--- config.mk ---
export PLATFORM = ihp-sg13g2
export DESIGN_NAME = data_mem_ctrl_flat
export DESIGN_NICKNAME = d
export VERILOG_FILES = /design/src/rtl/data_mem_ctrl_if.sv /design/src/rtl/data_mem_ctrl.sv /design/src/flat_wrapper.sv
export SDC_FILE = /design/constraint.sdc
export NUM_CORES = 1
export LEC_CHECK = 0
export ABC_AREA = 1
export BUFFER_PORTS_ARGS = -buffer_cell sg13g2_buf_2
export CAP_MARGIN = 30
export CORE_ASPECT_RATIO = 1.4
export CORE_UTILIZATION = 56
export CTS_CLUSTER_DIAMETER = 50
export DETAILED_ROUTE_END_ITERATION = 8
export HOLD_SLACK_MARGIN = 0.03
export PLACE_DENSITY_LB_ADDON = 0.25
export SKIP_CTS_REPAIR_TIMING = 1
export SYNTH_ARGS = -nofsm -noshare
export SYNTH_HDL_FRONTEND = slang
export SYNTH_SLANG_ARGS = --single-unit
--- constraint.sdc ---
create_clock -name Clk -period 1.3 [get_ports Clk]
set_input_delay 0.13 -clock Clk [delete_from_list [all_inputs] [get_ports Clk]]
set_output_delay 0.13 -clock Clk [all_outputs]
set_load 0.005 [all_outputs]
--- src/rtl/data_mem_ctrl_if.sv ---
// ============================================================================
// Module   : data_mem_ctrl_if
// Brief    : Pipeline-side and RAM-side bus bundle for data_mem_ctrl.
//            Err exists only when DATA_MEM_CTRL_ALIGN_CHECK_EN is defined.
// Revision : 1.0 - initial release
// ============================================================================
`default_nettype none

interface data_mem_ctrl_if #(
    parameter int N = 6,
    parameter int W = 32
);
    logic           Req;
    logic           We;
    logic [1:0]     Size;
    logic           Uns;
    logic [N+1:0]   Addr;
    logic [W-1:0]   WData;
    logic [W-1:0]   RData;
    logic           Stall;
    logic           Done;
`ifdef DATA_MEM_CTRL_ALIGN_CHECK_EN
    logic           Err;
`endif
    logic [N-1:0]   RamAd;
    logic [W-1:0]   RamDin;
    logic           RamEn;
    logic [W-1:0]   RamDout;

    modport slave (
        input  Req, We, Size, Uns, Addr, WData, RamDout,
        output RData, Stall, Done, RamAd, RamDin, RamEn
`ifdef DATA_MEM_CTRL_ALIGN_CHECK_EN
        , output Err
`endif
    );

    modport master (
        output Req, We, Size, Uns, Addr, WData, RamDout,
        input  RData, Stall, Done, RamAd, RamDin, RamEn
`ifdef DATA_MEM_CTRL_ALIGN_CHECK_EN
        , input Err
`endif
    );
endinterface

`default_nettype wire

--- src/rtl/data_mem_ctrl.sv ---
// ============================================================================
// Module   : data_mem_ctrl
// Brief    : Byte/half/word load-store controller over a word-wide async RAM,
//            sub-word stores done as read-modify-write.
//            Optional macro: DATA_MEM_CTRL_ALIGN_CHECK_EN (misalignment check).
// Revision : 1.0 - initial release
// ============================================================================
`default_nettype none

module data_mem_ctrl #(
    parameter int N = 6,
    parameter int W = 32
) (
    input  wire logic        Clk,
    input  wire logic        Reset,
    data_mem_ctrl_if.slave   bus
);

    typedef enum logic [1:0] {
        IDLE  = 2'd0,
        READ  = 2'd1,
        WRITE = 2'd2,
        DONE  = 2'd3
    } state_t;

    state_t         r_state;
    state_t         w_next;

    logic           r_we;
    logic [1:0]     r_size;
    logic           r_uns;
    logic [N+1:0]   r_addr;
    logic [W-1:0]   r_wdata;
    logic [W-1:0]   r_rbuf;
    logic [W-1:0]   r_rdata;

    logic           w_accept;
    logic           w_misalign;
    logic [1:0]     w_off;
    logic [1:0]     w_half_lane;
    logic [7:0]     w_byte;
    logic [15:0]    w_half;
    logic [W-1:0]   w_load;
    logic [W-1:0]   w_merge;

    assign w_accept = (r_state == IDLE) && bus.Req;
    assign w_off    = r_addr[1:0];

`ifdef DATA_MEM_CTRL_ALIGN_CHECK_EN
    logic           r_err;

    assign w_misalign = (bus.Size[1] && (bus.Addr[1:0] != 2'b00)) ||
                        ((bus.Size == 2'b01) && (bus.Addr[1:0] == 2'b11));
    assign bus.Err    = (r_state == DONE) && r_err && !Reset;

    always_ff @(posedge Clk) begin
        if (Reset) begin
            r_err <= 1'b0;
        end else if (w_accept) begin
            r_err <= w_misalign;
        end
    end
`else
    assign w_misalign = 1'b0;
`endif

    // Half lanes: offset 0 -> bytes 1:0, 1 -> bytes 2:1, 2/3 -> bytes 3:2
    always_comb begin
        w_half_lane = 2'd2;
        if (w_off == 2'd0) begin
            w_half_lane = 2'd0;
        end else if (w_off == 2'd1) begin
            w_half_lane = 2'd1;
        end
    end

    assign w_byte = bus.RamDout[{w_off, 3'b000} +: 8];
    assign w_half = bus.RamDout[{w_half_lane, 3'b000} +: 16];

    always_comb begin
        w_load = bus.RamDout;
        case (r_size)
            2'b00:   w_load = r_uns ? {{(W-8){1'b0}}, w_byte}
                                    : {{(W-8){w_byte[7]}}, w_byte};
            2'b01:   w_load = r_uns ? {{(W-16){1'b0}}, w_half}
                                    : {{(W-16){w_half[15]}}, w_half};
            default: w_load = bus.RamDout;
        endcase
    end

    always_comb begin
        w_merge = r_rbuf;
        if (r_size == 2'b00) begin
            w_merge[{w_off, 3'b000} +: 8] = r_wdata[7:0];
        end else begin
            w_merge[{w_half_lane, 3'b000} +: 16] = r_wdata[15:0];
        end
    end

    always_ff @(posedge Clk) begin
        if (Reset) begin
            r_state <= IDLE;
        end else begin
            r_state <= w_next;
        end
    end

    always_comb begin
        w_next = r_state;
        case (r_state)
            IDLE: begin
                if (bus.Req) begin
                    if (w_misalign) begin
                        w_next = DONE;
                    end else if (bus.We && bus.Size[1]) begin
                        w_next = WRITE;
                    end else begin
                        w_next = READ;
                    end
                end
            end
            READ:    w_next = r_we ? WRITE : DONE;
            WRITE:   w_next = DONE;
            DONE:    w_next = IDLE;
            default: w_next = IDLE;
        endcase
    end

    always_ff @(posedge Clk) begin
        if (Reset) begin
            r_we    <= 1'b0;
            r_size  <= 2'b00;
            r_uns   <= 1'b0;
            r_addr  <= '0;
            r_wdata <= '0;
            r_rbuf  <= '0;
            r_rdata <= '0;
        end else begin
            if (w_accept) begin
                r_we    <= bus.We;
                r_size  <= bus.Size;
                r_uns   <= bus.Uns;
                r_addr  <= bus.Addr;
                r_wdata <= bus.WData;
            end
            // Leaving READ: loads go to DONE, so RData updates only for loads
            if (r_state == READ) begin
                r_rbuf <= bus.RamDout;
                if (!r_we) begin
                    r_rdata <= w_load;
                end
            end
        end
    end

    assign bus.RamAd  = r_addr[N+1:2];
    assign bus.RamDin = r_size[1] ? r_wdata : w_merge;
    assign bus.RamEn  = (r_state == WRITE) && !Reset;
    assign bus.RData  = r_rdata;
    assign bus.Done   = (r_state == DONE) && !Reset;
    assign bus.Stall  = ((r_state == IDLE) && bus.Req) ||
                        (r_state == READ) || (r_state == WRITE);

endmodule

`default_nettype wire
--- src/flat_wrapper.sv ---
// flat-port wrapper written by rule: the top's interface ports become plain ports
module data_mem_ctrl_flat 
#(
    parameter int N = 6,
    parameter int W = 32
)
  (Clk, Reset, bus_Req, bus_We, bus_Size, bus_Uns, bus_Addr, bus_WData, bus_RamDout, bus_RData, bus_Stall, bus_Done, bus_RamAd, bus_RamDin, bus_RamEn);
  data_mem_ctrl_if #(.N(N), .W(W)) bus_i ();
  input  wire logic Clk;
  input  wire logic Reset;
  input wire logic [$bits(bus_i.Req)-1:0] bus_Req;
  input wire logic [$bits(bus_i.We)-1:0] bus_We;
  input wire logic [$bits(bus_i.Size)-1:0] bus_Size;
  input wire logic [$bits(bus_i.Uns)-1:0] bus_Uns;
  input wire logic [$bits(bus_i.Addr)-1:0] bus_Addr;
  input wire logic [$bits(bus_i.WData)-1:0] bus_WData;
  input wire logic [$bits(bus_i.RamDout)-1:0] bus_RamDout;
  output wire logic [$bits(bus_i.RData)-1:0] bus_RData;
  output wire logic [$bits(bus_i.Stall)-1:0] bus_Stall;
  output wire logic [$bits(bus_i.Done)-1:0] bus_Done;
  output wire logic [$bits(bus_i.RamAd)-1:0] bus_RamAd;
  output wire logic [$bits(bus_i.RamDin)-1:0] bus_RamDin;
  output wire logic [$bits(bus_i.RamEn)-1:0] bus_RamEn;
  assign bus_i.Req = bus_Req;
  assign bus_i.We = bus_We;
  assign bus_i.Size = bus_Size;
  assign bus_i.Uns = bus_Uns;
  assign bus_i.Addr = bus_Addr;
  assign bus_i.WData = bus_WData;
  assign bus_i.RamDout = bus_RamDout;
  assign bus_RData = bus_i.RData;
  assign bus_Stall = bus_i.Stall;
  assign bus_Done = bus_i.Done;
  assign bus_RamAd = bus_i.RamAd;
  assign bus_RamDin = bus_i.RamDin;
  assign bus_RamEn = bus_i.RamEn;
  data_mem_ctrl #(.N(N), .W(W)) u_core (.Clk(Clk), .Reset(Reset), .bus(bus_i));
endmodule
--- ihp-sg13g2_excerpts/config.mk ---
# From ihp-sg13g2/config.mk (excerpt)
# A value set with ?= is a default, which the design's own settings replace.
export DONT_USE_CELLS += \
sg13g2_lgcp_1 \
sg13g2_sighold \
sg13g2_slgcp_1 \
sg13g2_dfrbp_2
export IO_PLACER_V ?= Metal2
export IO_PLACER_H ?= Metal3
export CORE_MARGIN ?= 17.5
export PLACE_DENSITY ?= 0.65
export MIN_ROUTING_LAYER    ?= Metal2
export MAX_ROUTING_LAYER    ?= Metal5
--- ihp-sg13g2_excerpts/tech.lef ---
# From ihp-sg13g2/lef/sg13g2_tech.lef (excerpt)
LAYER Metal1
  TYPE ROUTING ;
  DIRECTION HORIZONTAL ;
  PITCH 0.42 ;
  WIDTH 0.16 ;
END Metal1
LAYER Metal2
  TYPE ROUTING ;
  DIRECTION VERTICAL ;
  PITCH 0.48 ;
  WIDTH 0.20 ;
END Metal2
LAYER Metal3
  TYPE ROUTING ;
  DIRECTION HORIZONTAL ;
  PITCH 0.42 ;
  WIDTH 0.20 ;
END Metal3
LAYER Metal4
  TYPE ROUTING ;
  DIRECTION VERTICAL ;
  PITCH 0.48 ;
  WIDTH 0.20 ;
END Metal4
LAYER Metal5
  TYPE ROUTING ;
  DIRECTION HORIZONTAL ;
  PITCH 0.42 ;
  WIDTH 0.20 ;
END Metal5
# From ihp-sg13g2/lef/sg13g2_stdcell.lef (excerpt)
SITE CoreSite
  CLASS CORE ;
  SIZE 0.48 BY 3.78 ;
END CoreSite
--- ihp-sg13g2_excerpts/setRC.tcl ---
# From ihp-sg13g2/setRC.tcl (excerpt)
# Resistance in kohm and capacitance in pF, per um of wire. Final timing uses extracted values instead.
set_layer_rc -layer Metal2 -resistance 2.53519E-03 -capacitance 1.69121E-04
set_layer_rc -layer Metal3 -resistance 1.54329E-03 -capacitance 1.82832E-04
set_layer_rc -layer Metal4 -resistance 6.31424E-04 -capacitance 1.66454E-04
set_layer_rc -layer Metal5 -resistance 6.84051E-04 -capacitance 8.57431E-05
set_wire_rc -signal -resistance 2.07259E-03 -capacitance 1.73072E-04
set_wire_rc -clock -resistance 2.48603E-03 -capacitance 1.44812E-04
--- ihp-sg13g2_excerpts/cells.lib ---
/* An excerpt, not the whole library; the values are those that the flow read. It holds, for a
   selection of cell families, the type with the most instances after synthesis of the first run.
   Some cells of the worst setup path after layout of the first run are included. Some of that
   path's arcs have their delay table, with only the index points near the path's slews and loads.
   Other cells, attributes and tables are omitted. */
/* ihp-sg13g2/lib/sg13g2_stdcell_typ_1p20V_25C.lib */
library (sg13g2_stdcell_typ_1p20V_25C) {
  delay_model : table_lookup;
  capacitive_load_unit (1,pf);
  leakage_power_unit : "1pW";
  time_unit : "1ns";
  voltage_unit : "1V";
  nom_temperature : 25;
  nom_voltage : 1.2;
  operating_conditions (sg13g2_stdcell_typ_1p20V_25C) {
    process : 1;
    temperature : 25;
    voltage : 1.2;
  }
  lu_table_template (TIMING_DELAY_7x7ds1) {
    variable_1 : input_net_transition;
    variable_2 : total_output_net_capacitance;
  }
  cell (sg13g2_a21oi_1) {
    area : 9.072;
    cell_leakage_power : 114.477;
    pin (Y) {
      direction : "output";
      function : "!((A1*A2)+B1)";
    }
    pin (A1) {
      direction : "input";
      capacitance : 0.00301392;
    }
    pin (A2) {
      direction : "input";
      capacitance : 0.00304949;
    }
    pin (B1) {
      direction : "input";
      capacitance : 0.00287829;
    }
  }
  cell (sg13g2_buf_1) {
    area : 7.2576;
    pin (X) {
      direction : "output";
      function : "A";
      timing () {
        related_pin : "A";
        timing_sense : positive_unate;
        timing_type : combinational;
        cell_rise (TIMING_DELAY_7x7ds1) {
          index_1 ("0.0966, 0.174, 0.3294");
          index_2 ("0.001, 0.0234, 0.039");
          values ( \
            "0.0829743, 0.149228, 0.192875", \
            "0.103788, 0.170779, 0.214343", \
            "0.132908, 0.202704, 0.246186" \
          );
        }
      }
    }
    pin (A) {
      direction : "input";
      capacitance : 0.00226339;
    }
  }
  cell (sg13g2_buf_2) {
    area : 9.072;
    pin (X) {
      direction : "output";
      function : "A";
      timing () {
        related_pin : "A";
        timing_sense : positive_unate;
        timing_type : combinational;
        cell_rise (TIMING_DELAY_7x7ds1) {
          index_1 ("0.0186, 0.0966, 0.174");
          index_2 ("0.001, 0.0468, 0.078");
          values ( \
            "0.0560683, 0.126202, 0.169967", \
            "0.0935084, 0.164723, 0.20844", \
            "0.117733, 0.190429, 0.234213" \
          );
        }
      }
    }
    pin (A) {
      direction : "input";
      capacitance : 0.00261926;
    }
  }
  cell (sg13g2_dfrbpq_1) {
    area : 48.9888;
    cell_leakage_power : 510.516;
    pin (Q) {
      direction : "output";
      function : "IQ";
    }
    pin (CLK) {
      direction : "input";
      capacitance : 0.00276968;
    }
    pin (D) {
      direction : "input";
      capacitance : 0.00141962;
    }
    pin (RESET_B) {
      direction : "input";
      capacitance : 0.00508666;
    }
    ff (IQ,IQN) {
      clear : "RESET_B'";
      clocked_on : "CLK";
      next_state : "D";
    }
  }
  cell (sg13g2_dfrbpq_2) {
    area : 50.8032;
    pin (Q) {
      direction : "output";
      function : "IQ";
      timing () {
        related_pin : "CLK";
        timing_sense : non_unate;
        timing_type : rising_edge;
        cell_fall (TIMING_DELAY_7x7ds1) {
          index_1 ("0.0186, 0.0966, 0.174");
          index_2 ("0.001, 0.0468");
          values ( \
            "0.166796, 0.229169", \
            "0.204373, 0.266674", \
            "0.229688, 0.291984" \
          );
        }
      }
    }
    pin (CLK) {
      direction : "input";
      capacitance : 0.00277906;
    }
    pin (D) {
      direction : "input";
      capacitance : 0.00142328;
    }
    pin (RESET_B) {
      direction : "input";
      capacitance : 0.00513072;
    }
    ff (IQ,IQN) {
      clear : "RESET_B'";
      clocked_on : "CLK";
      next_state : "D";
    }
  }
  cell (sg13g2_inv_1) {
    area : 5.4432;
    cell_leakage_power : 63.0032;
    pin (Y) {
      direction : "output";
      function : "!(A)";
    }
    pin (A) {
      direction : "input";
      capacitance : 0.00286745;
    }
  }
  cell (sg13g2_inv_2) {
    area : 7.2576;
    pin (Y) {
      direction : "output";
      function : "!(A)";
      timing () {
        related_pin : "A";
        timing_sense : negative_unate;
        timing_type : combinational;
        cell_rise (TIMING_DELAY_7x7ds1) {
          index_1 ("0.0186, 0.0966");
          index_2 ("0.001, 0.0468");
          values ( \
            "0.0178818, 0.0843021", \
            "0.0336635, 0.126716" \
          );
        }
      }
    }
    pin (A) {
      direction : "input";
      capacitance : 0.00567488;
    }
  }
  cell (sg13g2_nand2_1) {
    area : 7.2576;
    cell_leakage_power : 81.2456;
    pin (Y) {
      direction : "output";
      function : "!(A*B)";
      timing () {
        related_pin : "A";
        timing_sense : negative_unate;
        timing_type : combinational;
        cell_fall (TIMING_DELAY_7x7ds1) {
          index_1 ("0.0186, 0.0966, 0.174");
          index_2 ("0.001, 0.0234, 0.039");
          values ( \
            "0.0301493, 0.124142, 0.187883", \
            "0.0529312, 0.165599, 0.230177", \
            "0.0657727, 0.201198, 0.27019" \
          );
        }
      }
    }
    pin (A) {
      direction : "input";
      capacitance : 0.00288593;
    }
    pin (B) {
      direction : "input";
      capacitance : 0.00297812;
    }
  }
  cell (sg13g2_nand2_2) {
    area : 10.8864;
    pin (Y) {
      direction : "output";
      function : "!(A*B)";
      timing () {
        related_pin : "B";
        timing_sense : negative_unate;
        timing_type : combinational;
        cell_fall (TIMING_DELAY_7x7ds1) {
          index_1 ("0.0186, 0.0966");
          index_2 ("0.001, 0.0468");
          values ( \
            "0.0335398, 0.133185", \
            "0.0573555, 0.170153" \
          );
        }
      }
    }
    pin (A) {
      direction : "input";
      capacitance : 0.00559162;
    }
    pin (B) {
      direction : "input";
      capacitance : 0.00571313;
    }
  }
  cell (sg13g2_o21ai_1) {
    area : 9.072;
    cell_leakage_power : 126.64;
    pin (Y) {
      direction : "output";
      function : "!((A1+A2)*B1)";
      timing () {
        related_pin : "A1";
        timing_sense : negative_unate;
        timing_type : combinational;
        cell_rise (TIMING_DELAY_7x7ds1) {
          index_1 ("0.0186, 0.0966");
          index_2 ("0.001, 0.0234, 0.039");
          values ( \
            "0.0668415, 0.223627, 0.330984", \
            "0.0953483, 0.256032, 0.363672" \
          );
        }
      }
    }
    pin (A1) {
      direction : "input";
      capacitance : 0.00337155;
    }
    pin (A2) {
      direction : "input";
      capacitance : 0.0033406;
    }
    pin (B1) {
      direction : "input";
      capacitance : 0.00320963;
    }
  }
}
* Word-level counts from Yosys, hierarchy flattened
Cells that the tools add are included.
** Storage, ports and cells
- Register bits after elaboration :: 110
- Bits of input ports :: 79
- Word-level logic and storage cells :: 47
- Output and inout port bits :: 73
** Operators by class
- Mux-type cells :: 13
- Add/sub/neg operators :: 2
- Bitwise operators :: 1
- Shift-type cells :: 6
- Reductions and logical operators :: 11
- Eq/ne operators :: 6
** Operators by type and width (count)
- $mux 32 :: 4
- $bwmux 32 :: 2
- $pmux 32 s2 :: 1
- $shift 16x7->32 const A :: 1
- $shift 8x7->32 const A :: 1
- $shiftx 16x7->32 :: 1
- $shiftx 32x6->16 :: 1
- $shiftx 32x6->8 :: 1
- $shiftx 8x7->32 :: 1
- $neg 5->7 :: 2
- $mux 2 :: 4
- $pmux 2 s4 :: 1
- $eq 2x1->1 const B :: 3
- $logic_not 2->1 :: 3
- $eq 2x2->1 const B :: 2
- $logic_and 1x1->1 :: 4
- $logic_or 1x1->1 :: 2
- $ne 2x2->1 const B :: 1
- $reduce_and 2->1 :: 1
- $logic_not 1->1 :: 1
- $mux 1 :: 1
- $not 1->1 :: 1

* Longest topological paths before layout
Gate-level depths: netlist of the first run.
- Depth in word-level cells :: 8
- Depth in mapped cells :: 12
- Gate-level depth less buffers :: 9

* Worst setup path before layout of the first run
Ideal clock, no wire load.
- Path type :: register to register
- Start :: reg u_core.r_addr[0]
- End :: reg u_core.r_rdata[28] (netlist: u_core.bus.RData[28])
- Library setup time :: 0.118 ns
- Data required time :: 1.182 ns
- Arrival time :: 0.913 ns
- Slack :: 0.270 ns
- Cell stages (with the launch flop) :: 11
- Path buffers :: 3
- Clock period less this slack :: 1.030 ns
- Cells stage by stage :: dfrbpq_1 > buf_8 > nor3_1 > nor2_2 > nand2_2 > nand3_1 > buf_8 > nand2_2 > buf_8 > nor2b_2 > nor2b_2
** On the way
- Word-level cells in the longest chain between the ends :: 6
- Elaborated cells on any way between the ends :: 9
- Classes of those cells :: 1 x eq/ne; 2 x shift; 5 x mux; 1 x reduce/logical
** Ends and longest elaborated chain
- start: declaration :: RTL line data_mem_ctrl.sv:32 : logic [N+1:0] r_addr;
- start signal: assignment :: RTL line data_mem_ctrl.sv:143 : r_addr <= bus.Addr;
- $eq 2x1->1 :: RTL line data_mem_ctrl.sv:72 : end else if (w_off == 2'd1) begin
- $mux 2 :: RTL line data_mem_ctrl.sv:72
- $mux 2 :: RTL line data_mem_ctrl.sv:70 : if (w_off == 2'd0) begin
- $shiftx 32x6->16 :: RTL line data_mem_ctrl.sv:78 : assign w_half = bus.RamDout[{w_half_lane, 3'b000} +: 16];
- $mux 32 :: RTL line data_mem_ctrl.sv:85 : 2'b01: w_load = r_uns ? {{(W-16){1'b0}}, w_half}
- $pmux 32 s2 * :: RTL line data_mem_ctrl.sv:82 : case (r_size)
- end signal: assignment :: RTL line data_mem_ctrl.sv:150 : r_rdata <= w_load;
- end: declaration :: RTL line data_mem_ctrl.sv:35 : logic [W-1:0] r_rdata;
Every way passes the cells marked *; elsewhere a longest branch is shown, timed or not.
A chain may end at the register's enable or synchronous reset.

* Worst setup path after layout of the first run
- Start :: reg u_core.r_addr[1]
- End :: out bus_RamDin[10]
** On the way
- Word-level cells in the longest chain between the ends :: 8
- Elaborated cells on any way between the ends :: 14
- Classes of those cells :: 2 x add/sub; 1 x eq/ne; 4 x shift; 6 x mux; 1 x reduce/logical
** Ends and longest elaborated chain
- $eq 2x1->1 :: RTL line data_mem_ctrl.sv:72
- $mux 2 :: RTL line data_mem_ctrl.sv:72
- $mux 2 :: RTL line data_mem_ctrl.sv:70
- $neg 5->7 :: RTL line data_mem_ctrl.sv:96 : w_merge[{w_half_lane, 3'b000} +: 16] = r_wdata[15:0];
- $shiftx 16x7->32 / $shift 16x7->32 (equally long branches) :: RTL line data_mem_ctrl.sv:96
- $bwmux 32 :: RTL line data_mem_ctrl.sv:96
- $mux 32 * :: RTL line data_mem_ctrl.sv:93 : if (r_size == 2'b00) begin
- $mux 32 * :: RTL line data_mem_ctrl.sv:157 : assign bus.RamDin = r_size[1] ? r_wdata : w_merge;
- end: declaration :: RTL line flat_wrapper.sv:22 : output wire logic [$bits(bus_i.RamDin)-1:0] bus_RamDin;
Marked as above.

* The excerpt's cells in the synthesized netlist of the first run
** Cells by type
- a21oi_1 :: count 157, area 1424.3 µm²
- nand2_1 :: count 142, area 1030.6 µm²
- o21ai_1 :: count 131, area 1188.4 µm²
- dfrbpq_1 :: count 110, area 5388.8 µm²
- inv_1 :: count 109, area 593.3 µm²
- buf_1 :: count 47, area 341.1 µm²
- buf_2 :: count 18, area 163.3 µm²
- inv_2 :: count 6, area 43.5 µm²
- nand2_2 :: count 4, area 43.5 µm²
- other types (13) :: count 146, area 1440.4 µm²
- all cells :: count 870, area 11657.3 µm²

* Slew, load and delay along the final worst setup path of the first run
With extracted wires. A load is pins plus wire; the timer also models wire resistance, so a delay can differ from the table's value at that load.
** Launch
- Path type :: register to output
- Clock arrival at the launching flip-flop :: 0.3006 ns
** Arc by arc
- dfrbpq_2 :: timing arc CLK -> Q, edges rise -> fall, input wire delay 0.0000 ns, slew at the input 0.0298 ns, fanout 7, load capacitance 0.0454 pF, arc delay 0.2319 ns
- o21ai_1 :: timing arc A1 -> Y, edges fall -> rise, input wire delay 0.0005 ns, slew at the input 0.0826 ns, fanout 2, load capacitance 0.0129 pF, arc delay 0.1752 ns
- buf_1 :: timing arc A -> X, edges rise -> rise, input wire delay 0.0002 ns, slew at the input 0.1602 ns, fanout 1, load capacitance 0.0087 pF, arc delay 0.1229 ns
- nand2_2 :: timing arc B -> Y, edges rise -> fall, input wire delay 0.0001 ns, slew at the input 0.0479 ns, fanout 2, load capacitance 0.0155 pF, arc delay 0.0754 ns
- inv_2 :: timing arc A -> Y, edges fall -> rise, input wire delay 0.0003 ns, slew at the input 0.0605 ns, fanout 8, load capacitance 0.0411 pF, arc delay 0.0963 ns
- nand2_1 :: timing arc A -> Y, edges rise -> fall, input wire delay 0.0002 ns, slew at the input 0.0967 ns, fanout 1, load capacitance 0.0060 pF, arc delay 0.0781 ns
- nand3_1 :: timing arc C -> Y, edges fall -> rise, input wire delay 0.0001 ns, slew at the input 0.0573 ns, fanout 1, load capacitance 0.0104 pF, arc delay 0.0762 ns
- buf_2 :: timing arc A -> X, edges rise -> rise, input wire delay 0.0002 ns, slew at the input 0.0654 ns, fanout 1, load capacitance 0.0089 pF, arc delay 0.0907 ns
** At the end point
- Arrival time :: 1.2488 ns
- Data required time :: 1.1700 ns
- Slack :: -0.0788 ns

==> flow_summary_export.csv, run 1 <==
group,metric,value,unit
status,outcome,"finished with violations",
status,failed_checks,"fanout limit, setup timing",
cells_and_area,syn_to_final_growth,36.0,%
timing,min_period,1.38,ns
power,peakVddDrop,39200,uV
hold_path,hold_path_depth,3,
logic_synthesis,synthSimpleGateAreaFrac,0.200,
logic_synthesis,post_synth.cell_area_avg,13.4,um^2
floorplan,initial_core_util,0.577,
cells_and_area,final_cell_mix,"180 x buf_2, 143 x a21oi_1, 131 x o21ai_1, 129 x nand2_1, 110 x tiehi",
routing,firstDrtPassIters,5,
floorplan,taps,0,
timing,worst_slack,-0.0788,ns
timing,drv_fanout,1,
timing,final_max_slew_viol_count,0,
timing,fin_tns_setup,-0.631,ns
routing,avgViaCountPerCell,5.79,
logic_synthesis,netlist_area,11700,um^2
grt,antenna_found_initial,0,
placement,port_buffers,151,
timing,hold_viol,0,
setup_path,slowest_delay,0.23,ns
timing,post-route-period-util,1.06,
grt,grt_max_degree,17,
clock_tree,cts-htree-levels,4,
placement,place_area,14000,um^2
routing,post-route-drc-count,0,
cells_and_area,final_common_cell,"buf_2",
clock_tree,clk_path_buf_depth,2,
grt,track_usage,0.115,
timing,relSlewSlack,0.894,
timing,fin_skew,0.00935,ns
routing,drt-total-wl,30.9,mm
logic_synthesis,synth_comb_area_leader,"compound AO/OA/AOI/OAI gates",
logic_synthesis,synth.area.mux_share,0,
floorplan,die_h,206,um
floorplan,row_count,44,
logic_synthesis,ys_warn_count,1,
setup_path,crit_path_end_kind,"primary output",
routing,ant_nets,0,
logic_synthesis,synth.area.top_cells,"dfrbpq_1 46%, a21oi_1 12%, o21ai_1 10%",
logic_synthesis,synth_xor_area_frac,0,
placement,routabilityCongestion,0.557,
setup_path,cp_max_fo,8,
clock_tree,cts_tree,"built",
grt,grt_pass1_wl,42.0,mm
timing,rsz0062_at_grt,"yes",
setup_path,ff2ff_setup_slack,0.01,ns
hold_path,min_to,"u_core.r_wdata[23]$_SDFFE_PP0P_",
logic_synthesis,yosysUniqueCellTypes,22,
grt,grt_overflow,0,
logic_synthesis,seq_area_frac_synth,0.462,
power,p_leak,390,nW
setup_path,path_cells,"o21ai_1, buf_1, nand2_2, inv_2, nand2_1, nand3_1, buf_2",
cells_and_area,nets,1312,
routing,vias,7143,
setup_path,crit_type,"register to primary output",
logic_synthesis,yosys_register_bits,110,
cells_and_area,fin_area,15800,um^2
logic_synthesis,synthCells,870,
hold_path,min_path_type,"primary input to register",
clock_tree,clk_pin_slew,0.03,ns
logic_synthesis,synth-compound-area-share,0.229,
cells_and_area,antenna_cells,0,
floorplan,ios,152,
clock_tree,cts-buffers-inserted,17,
setup_path,worstRegToRegCells,9,
floorplan,die_w,157,um
routing,wire_per_inst,25.1,um
timing,finalSetupViolCount,18,
power,powerDensity,649,nW/um^2
timing,max_freq,725,MHz
cells_and_area,drive_gt1_frac,0.243,
logic_synthesis,yosysTopAreaCell,"dfrbpq_1",
timing,tightest_slew,0.266,ns
setup_path,slowest_stage,"dfrbpq_2",
job,cap_violations,0,
cells_and_area,finish.utilization,0.785,
floorplan,coreArea,20200,um^2
clock_tree,clk_latency,0.31,ns
placement,hpwl,23.4,mm
floorplan,dieArea,32300,um^2
setup_path,cp.required,1.17,ns
cells_and_area,nFillCells,873,
setup_path,rr_endpoint,"u_core.bus.RData[8]$_SDFFE_PP0P_",
setup_path,timing.rr.start,"u_core.r_addr[1]$_SDFFE_PP0P_",
setup_path,critPathArrivalTime,1.25,ns
hold_path,hp-start,"bus_WData[23]",
clock_tree,cts_root_buf,"buf_8",
grt,grt_pass1_vias,6317,
logic_synthesis,synth_top_area_frac,0.462,
clock_tree,clock-sinks,110,
routing,drt_first_iter_violations,672,
setup_path,start_kind,"register",
worst max-delay path by stage:
stage / from / endpoint / slack (ns) / depth (start not counted)
2_1_floorplan: u_core.r_addr[0]$_SDFFE_PP0P_ / u_core.bus.RData[28]$_SDFFE_PP0P_ / 0.27 / 10
3_3_place_gp: u_core.r_addr[1]$_SDFFE_PP0P_ / bus_RamDin[28] / 0.1 / 7
3_5_place_dp: u_core.r_addr[1]$_SDFFE_PP0P_ / bus_RamDin[27] / 0.07 / 7
4_1_cts: u_core.r_addr[1]$_SDFFE_PP0P_ / bus_RamDin[27] / -0.27 / 7
5_1_grt: u_core.r_addr[1]$_SDFFE_PP0P_ / bus_RamDin[22] / -0.12 / 8
6_report: u_core.r_addr[1]$_SDFFE_PP0P_ / bus_RamDin[10] / -0.08 / 7
stage by stage:
stage,setup WS [ns],hold slack (ns),power (mW),instances
after CTS,-0.269,0.00119,9.95,1183
after floorplan,0.270,0.230,6.39,979
after global routing,-0.121,0.0232,10.7,1233
after global placement,0.0988,0.275,7.12,1164
final,-0.0788,0.0363,10.3,1233
after detailed placement,0.0715,0.279,7.16,1164
routing by layer:
metal | track usage | up-vias | share of wire | routed length [um]
Metal5 | 0 | - | 0.0016 | 48
Metal4 | 0.00871 | 13 | 0.10 | 3200
Metal3 | 0.166 | 420 | 0.40 | 12300
Metal2 | 0.300 | 3165 | 0.50 | 15400
Metal1 | - | 3545 | - | -
state kept, by name, indices dropped and copies added, names as in the netlist:
signal / cells
u_core.bus.RData: 32
u_core.r_addr: 8
u_core.r_rbuf: 32
u_core.r_size: 2
u_core.r_state: 2
u_core.r_uns: 1
u_core.r_wdata: 32
u_core.r_we: 1
cell families after synthesis:
kind of cell / count (synthesis)
other: 1
buffers and inverters: 186
flip-flops: 110
AO/OA/AOI/OAI: 293
AND/OR/NAND/NOR: 280
area by class of cell:
type | count | area (um^2) | share of cell area
multi-input cells | 573 | 5160 | 0.326
clock buffers | 17 | 749 | 0.0473
flip-flops and latches | 110 | 5400 | 0.340
clock inverters | 2 | 10.9 | 0.000687
inverters | 116 | 668 | 0.0421
repair buffers | 305 | 3060 | 0.193
tie cells | 110 | 798 | 0.0504
cells in the mapped netlist, drive strengths merged:
cell and instances:
a21oi 157, nand2b 6, nand3b 1, dfrbpq 110, nor2b 32, nand2 146
a22oi 5, nand3 57, tiehi 1, nor3 10, o21ai 131, buf 70
nor2 28, inv 116
power by group:
| group | internal [mW] | switching [mW] |
|---|---|---|
| sequential | 5.11 | 0.198 |
| clock | 1.85 | 0.955 |
| combinational | 0.946 | 1.23 |
critical path: cells and delay by family, from the launching register on:
kind | cells | cell delay, ns
simple gates | 3 | 0.24
flops | 1 | 0.23
compound gates | 1 | 0.18
buf+inv | 3 | 0.31
Note: power is estimated with default switching activity, not from simulation.
==> run 2: changes to the inputs <==
ABC_AREA = 0   (was 1)
CORE_UTILIZATION = 35   (was 56)
GPL_TIMING_DRIVEN = 1   (was not set)
==> run 2 against run 1 <==
Against the previous run:
- area after synthesis fell by 5.9%
- critical endpoint is now bus_RamDin[23]
- largest power group unchanged
- global-route usage fell by 3.1 points
- critical path depth grew 1
- power down 7.4%
- the run still ends with fanout limit, setup timing unresolved
==> flow_summary_export.csv, run 2 <==
group,metric,value,unit
setup_path,crit_path_end_kind,"primary output",
timing,drv_fanout,1,
timing,finalSetupViolCount,30,
power,peakVddDrop,6040,uV
clock_tree,clk_latency,0.30,ns
clock_tree,clock-sinks,110,
setup_path,critPathArrivalTime,1.30,ns
clock_tree,cts-buffers-inserted,17,
setup_path,slowest_delay,0.23,ns
logic_synthesis,post_synth.cell_area_avg,15.1,um^2
logic_synthesis,synthCells,725,
logic_synthesis,ys_warn_count,1,
logic_synthesis,netlist_area,11000,um^2
power,p_total,9.52,mW
logic_synthesis,yosysUniqueCellTypes,28,
timing,worst_slack,-0.128,ns
timing,min_period,1.43,ns
hold_path,min_path_type,"primary input to register",
timing,rsz0062_at_grt,"yes",
logic_synthesis,yosysMostFrequentCell,"nand2_1",
power,intPower,7.58,mW
floorplan,row_count,55,
floorplan,ios,152,
floorplan,die_h,244,um
floorplan,die_w,185,um
clock_tree,clk_pin_slew,0.03,ns
placement,place_inst,1005,
timing,max_freq,700,MHz
routing,avgViaCountPerCell,5.65,
logic_synthesis,ys_top_cells_by_count,"196 x nand2_1, 111 x a21oi_1, 110 x dfrbpq_1",
setup_path,crit_top_cell,"buf_1",
power,pwr-share-seq,0.541,
setup_path,cp.required,1.17,ns
power,combPwrFrac,0.160,
clock_tree,cts_root_buf,"buf_8",
timing,final_max_slew_viol_count,0,
cells_and_area,antenna_cells,0,
logic_synthesis,synth.area.top_cells,"dfrbpq_1 49%, nand2_1 13%, a21oi_1 9.2%",
timing,hold_viol,0,
setup_path,path_cells,"buf_8, nor2_2, or2_2, buf_1, buf_1, a221oi_1, o21ai_1, buf_2",
power,power.switching,1.94,mW
floorplan,coreArea,31000,um^2
cells_and_area,final_cell_mix,"188 x nand2_1, 174 x buf_2, 111 x a21oi_1, 110 x tiehi, 106 x dfrbpq_1",
logic_synthesis,seq_area_frac_synth,0.492,
status,outcome,"finished with violations",
logic_synthesis,yosysTopAreaCell,"dfrbpq_1",
setup_path,slowest_stage,"dfrbpq_2",
grt,grt_pass1_wl,41.9,mm
setup_path,crit_type,"register to primary output",
grt,grt_max_degree,17,
timing,post-route-period-util,1.10,
routing,metal4WireLength,1.36,mm
power,powerDensity,629,nW/um^2
placement,pre_cts_ws,0.0705,ns
setup_path,cp_max_fo,6,
routing,ant_nets,0,
grt,grt_overflow,0,
routing,drt_first_iter_violations,490,
floorplan,dieArea,45100,um^2
routing,dr_wl_metal3,12.1,mm
cells_and_area,syn_to_final_growth,38.1,%
cells_and_area,final_common_cell,"nand2_1",
setup_path,start_kind,"register",
grt,track_usage,0.0841,
status,failed_checks,"fanout limit, setup timing",
clock_tree,clk_path_buf_depth,2,
routing,firstDrtPassIters,4,
grt,grt_pass1_vias,5942,
job,cap_violations,0,
logic_synthesis,yosys_register_bits,110,
floorplan,initial_core_util,0.353,
timing,relSlewSlack,0.913,
cells_and_area,nets,1172,
routing,drt-total-wl,28.9,mm
routing,wl_metal2,15.5,mm
routing,wire_per_inst,26.5,um
timing,fin_skew,0.00477,ns
power,clkPwrFrac,0.299,
floorplan,taps,0,
cells_and_area,drive_gt1_frac,0.215,
power,p_leak,1080,nW
power,swShare,0.204,
logic_synthesis,synth_top_area_frac,0.492,
routing,post-route-drc-count,0,
placement,port_buffers,151,
placement,hpwl,23.4,mm
timing,fin_tns_setup,-1.57,ns
routing,vias,6177,
clock_tree,cts-htree-levels,4,
timing,tightest_slew,0.219,ns
cells_and_area,stdcell_count,1093,
grt,antenna_found_initial,0,
placement,routabilityCongestion,0.534,
logic_synthesis,synth_ff_type,"dfrbpq_1",
clock_tree,cts_tree,"built",
[run 2: routing by layer]
| metal | part of all wire | vias to the layer above | track usage |
|---|---|---|---|
| Metal5 | 0 | - | 0 |
| Metal4 | 0.047 | 0 | 0.00219 |
| Metal3 | 0.42 | 200 | 0.126 |
| Metal2 | 0.54 | 2804 | 0.219 |
| Metal1 | - | 3173 | - |
[run 2: critical path, delay by kind of cell (launching register included)]
kind / cells / cell delay (ns)
compound gates: 2 / 0.22
buf+inv: 4 / 0.37
flops: 1 / 0.23
simple gates: 2 / 0.19
[run 2: kinds of logic after synthesis]
group / count (synthesis) / share of synthesized area
AO/OA/AOI/OAI: 239 / 0.222
flip-flops: 110 / 0.492
AND/OR/NAND/NOR: 240 / 0.166
multiplexers: 17 / 0.0281
buffers and inverters: 118 / 0.0914
other: 1 / 0.000662
[run 2: worst paths after layout]
path                                 start                                 to  slack, ns  depth (start not counted)
min reg2reg  u_core.r_addr[7]$_SDFFE_PP0P_      u_core.r_addr[7]$_SDFFE_PP0P_       0.29                          2
max          u_core.r_addr[1]$_SDFFE_PP0P_                     bus_RamDin[23]      -0.13                          8
min                            bus_Addr[1]      u_core.r_addr[1]$_SDFFE_PP0P_       0.03                          3
max reg2reg  u_core.r_addr[1]$_SDFFE_PP0P_  u_core.bus.RData[28]$_SDFFE_PP0P_       0.02                          7
[run 2: through the flow]
step / instance area, um^2 / utilization / hold WS [ns]
2_1_floorplan: 11800 / - / 0.236
3_3_place_gp: 13200 / 0.424 / 0.284
3_5_place_dp: 13200 / 0.424 / 0.290
4_1_cts: 13900 / 0.449 / -0.0199
5_1_grt: 15100 / 0.488 / 0.0313
6_report: 15100 / 0.488 / 0.0297
[run 2: layout make-up]
type	instances	area [um^2]
clock buffer	17	749
tie	110	798
inverter	42	232
fill	1887	15900
timing repair buffer	316	3340
multi-input combinational	496	4620
clock inverter	2	10.9
sequential	110	5400
[run 2: power by group through the flow]
stage	sequential [mW]	combinational (mW)	clock [mW]
after global placement	5.19	1.33	0
after CTS	5.15	1.34	2.89
after global routing	5.18	1.69	3.01
after floorplan	5.13	0.839	0
final	5.16	1.52	2.85
after detailed placement	5.20	1.33	0
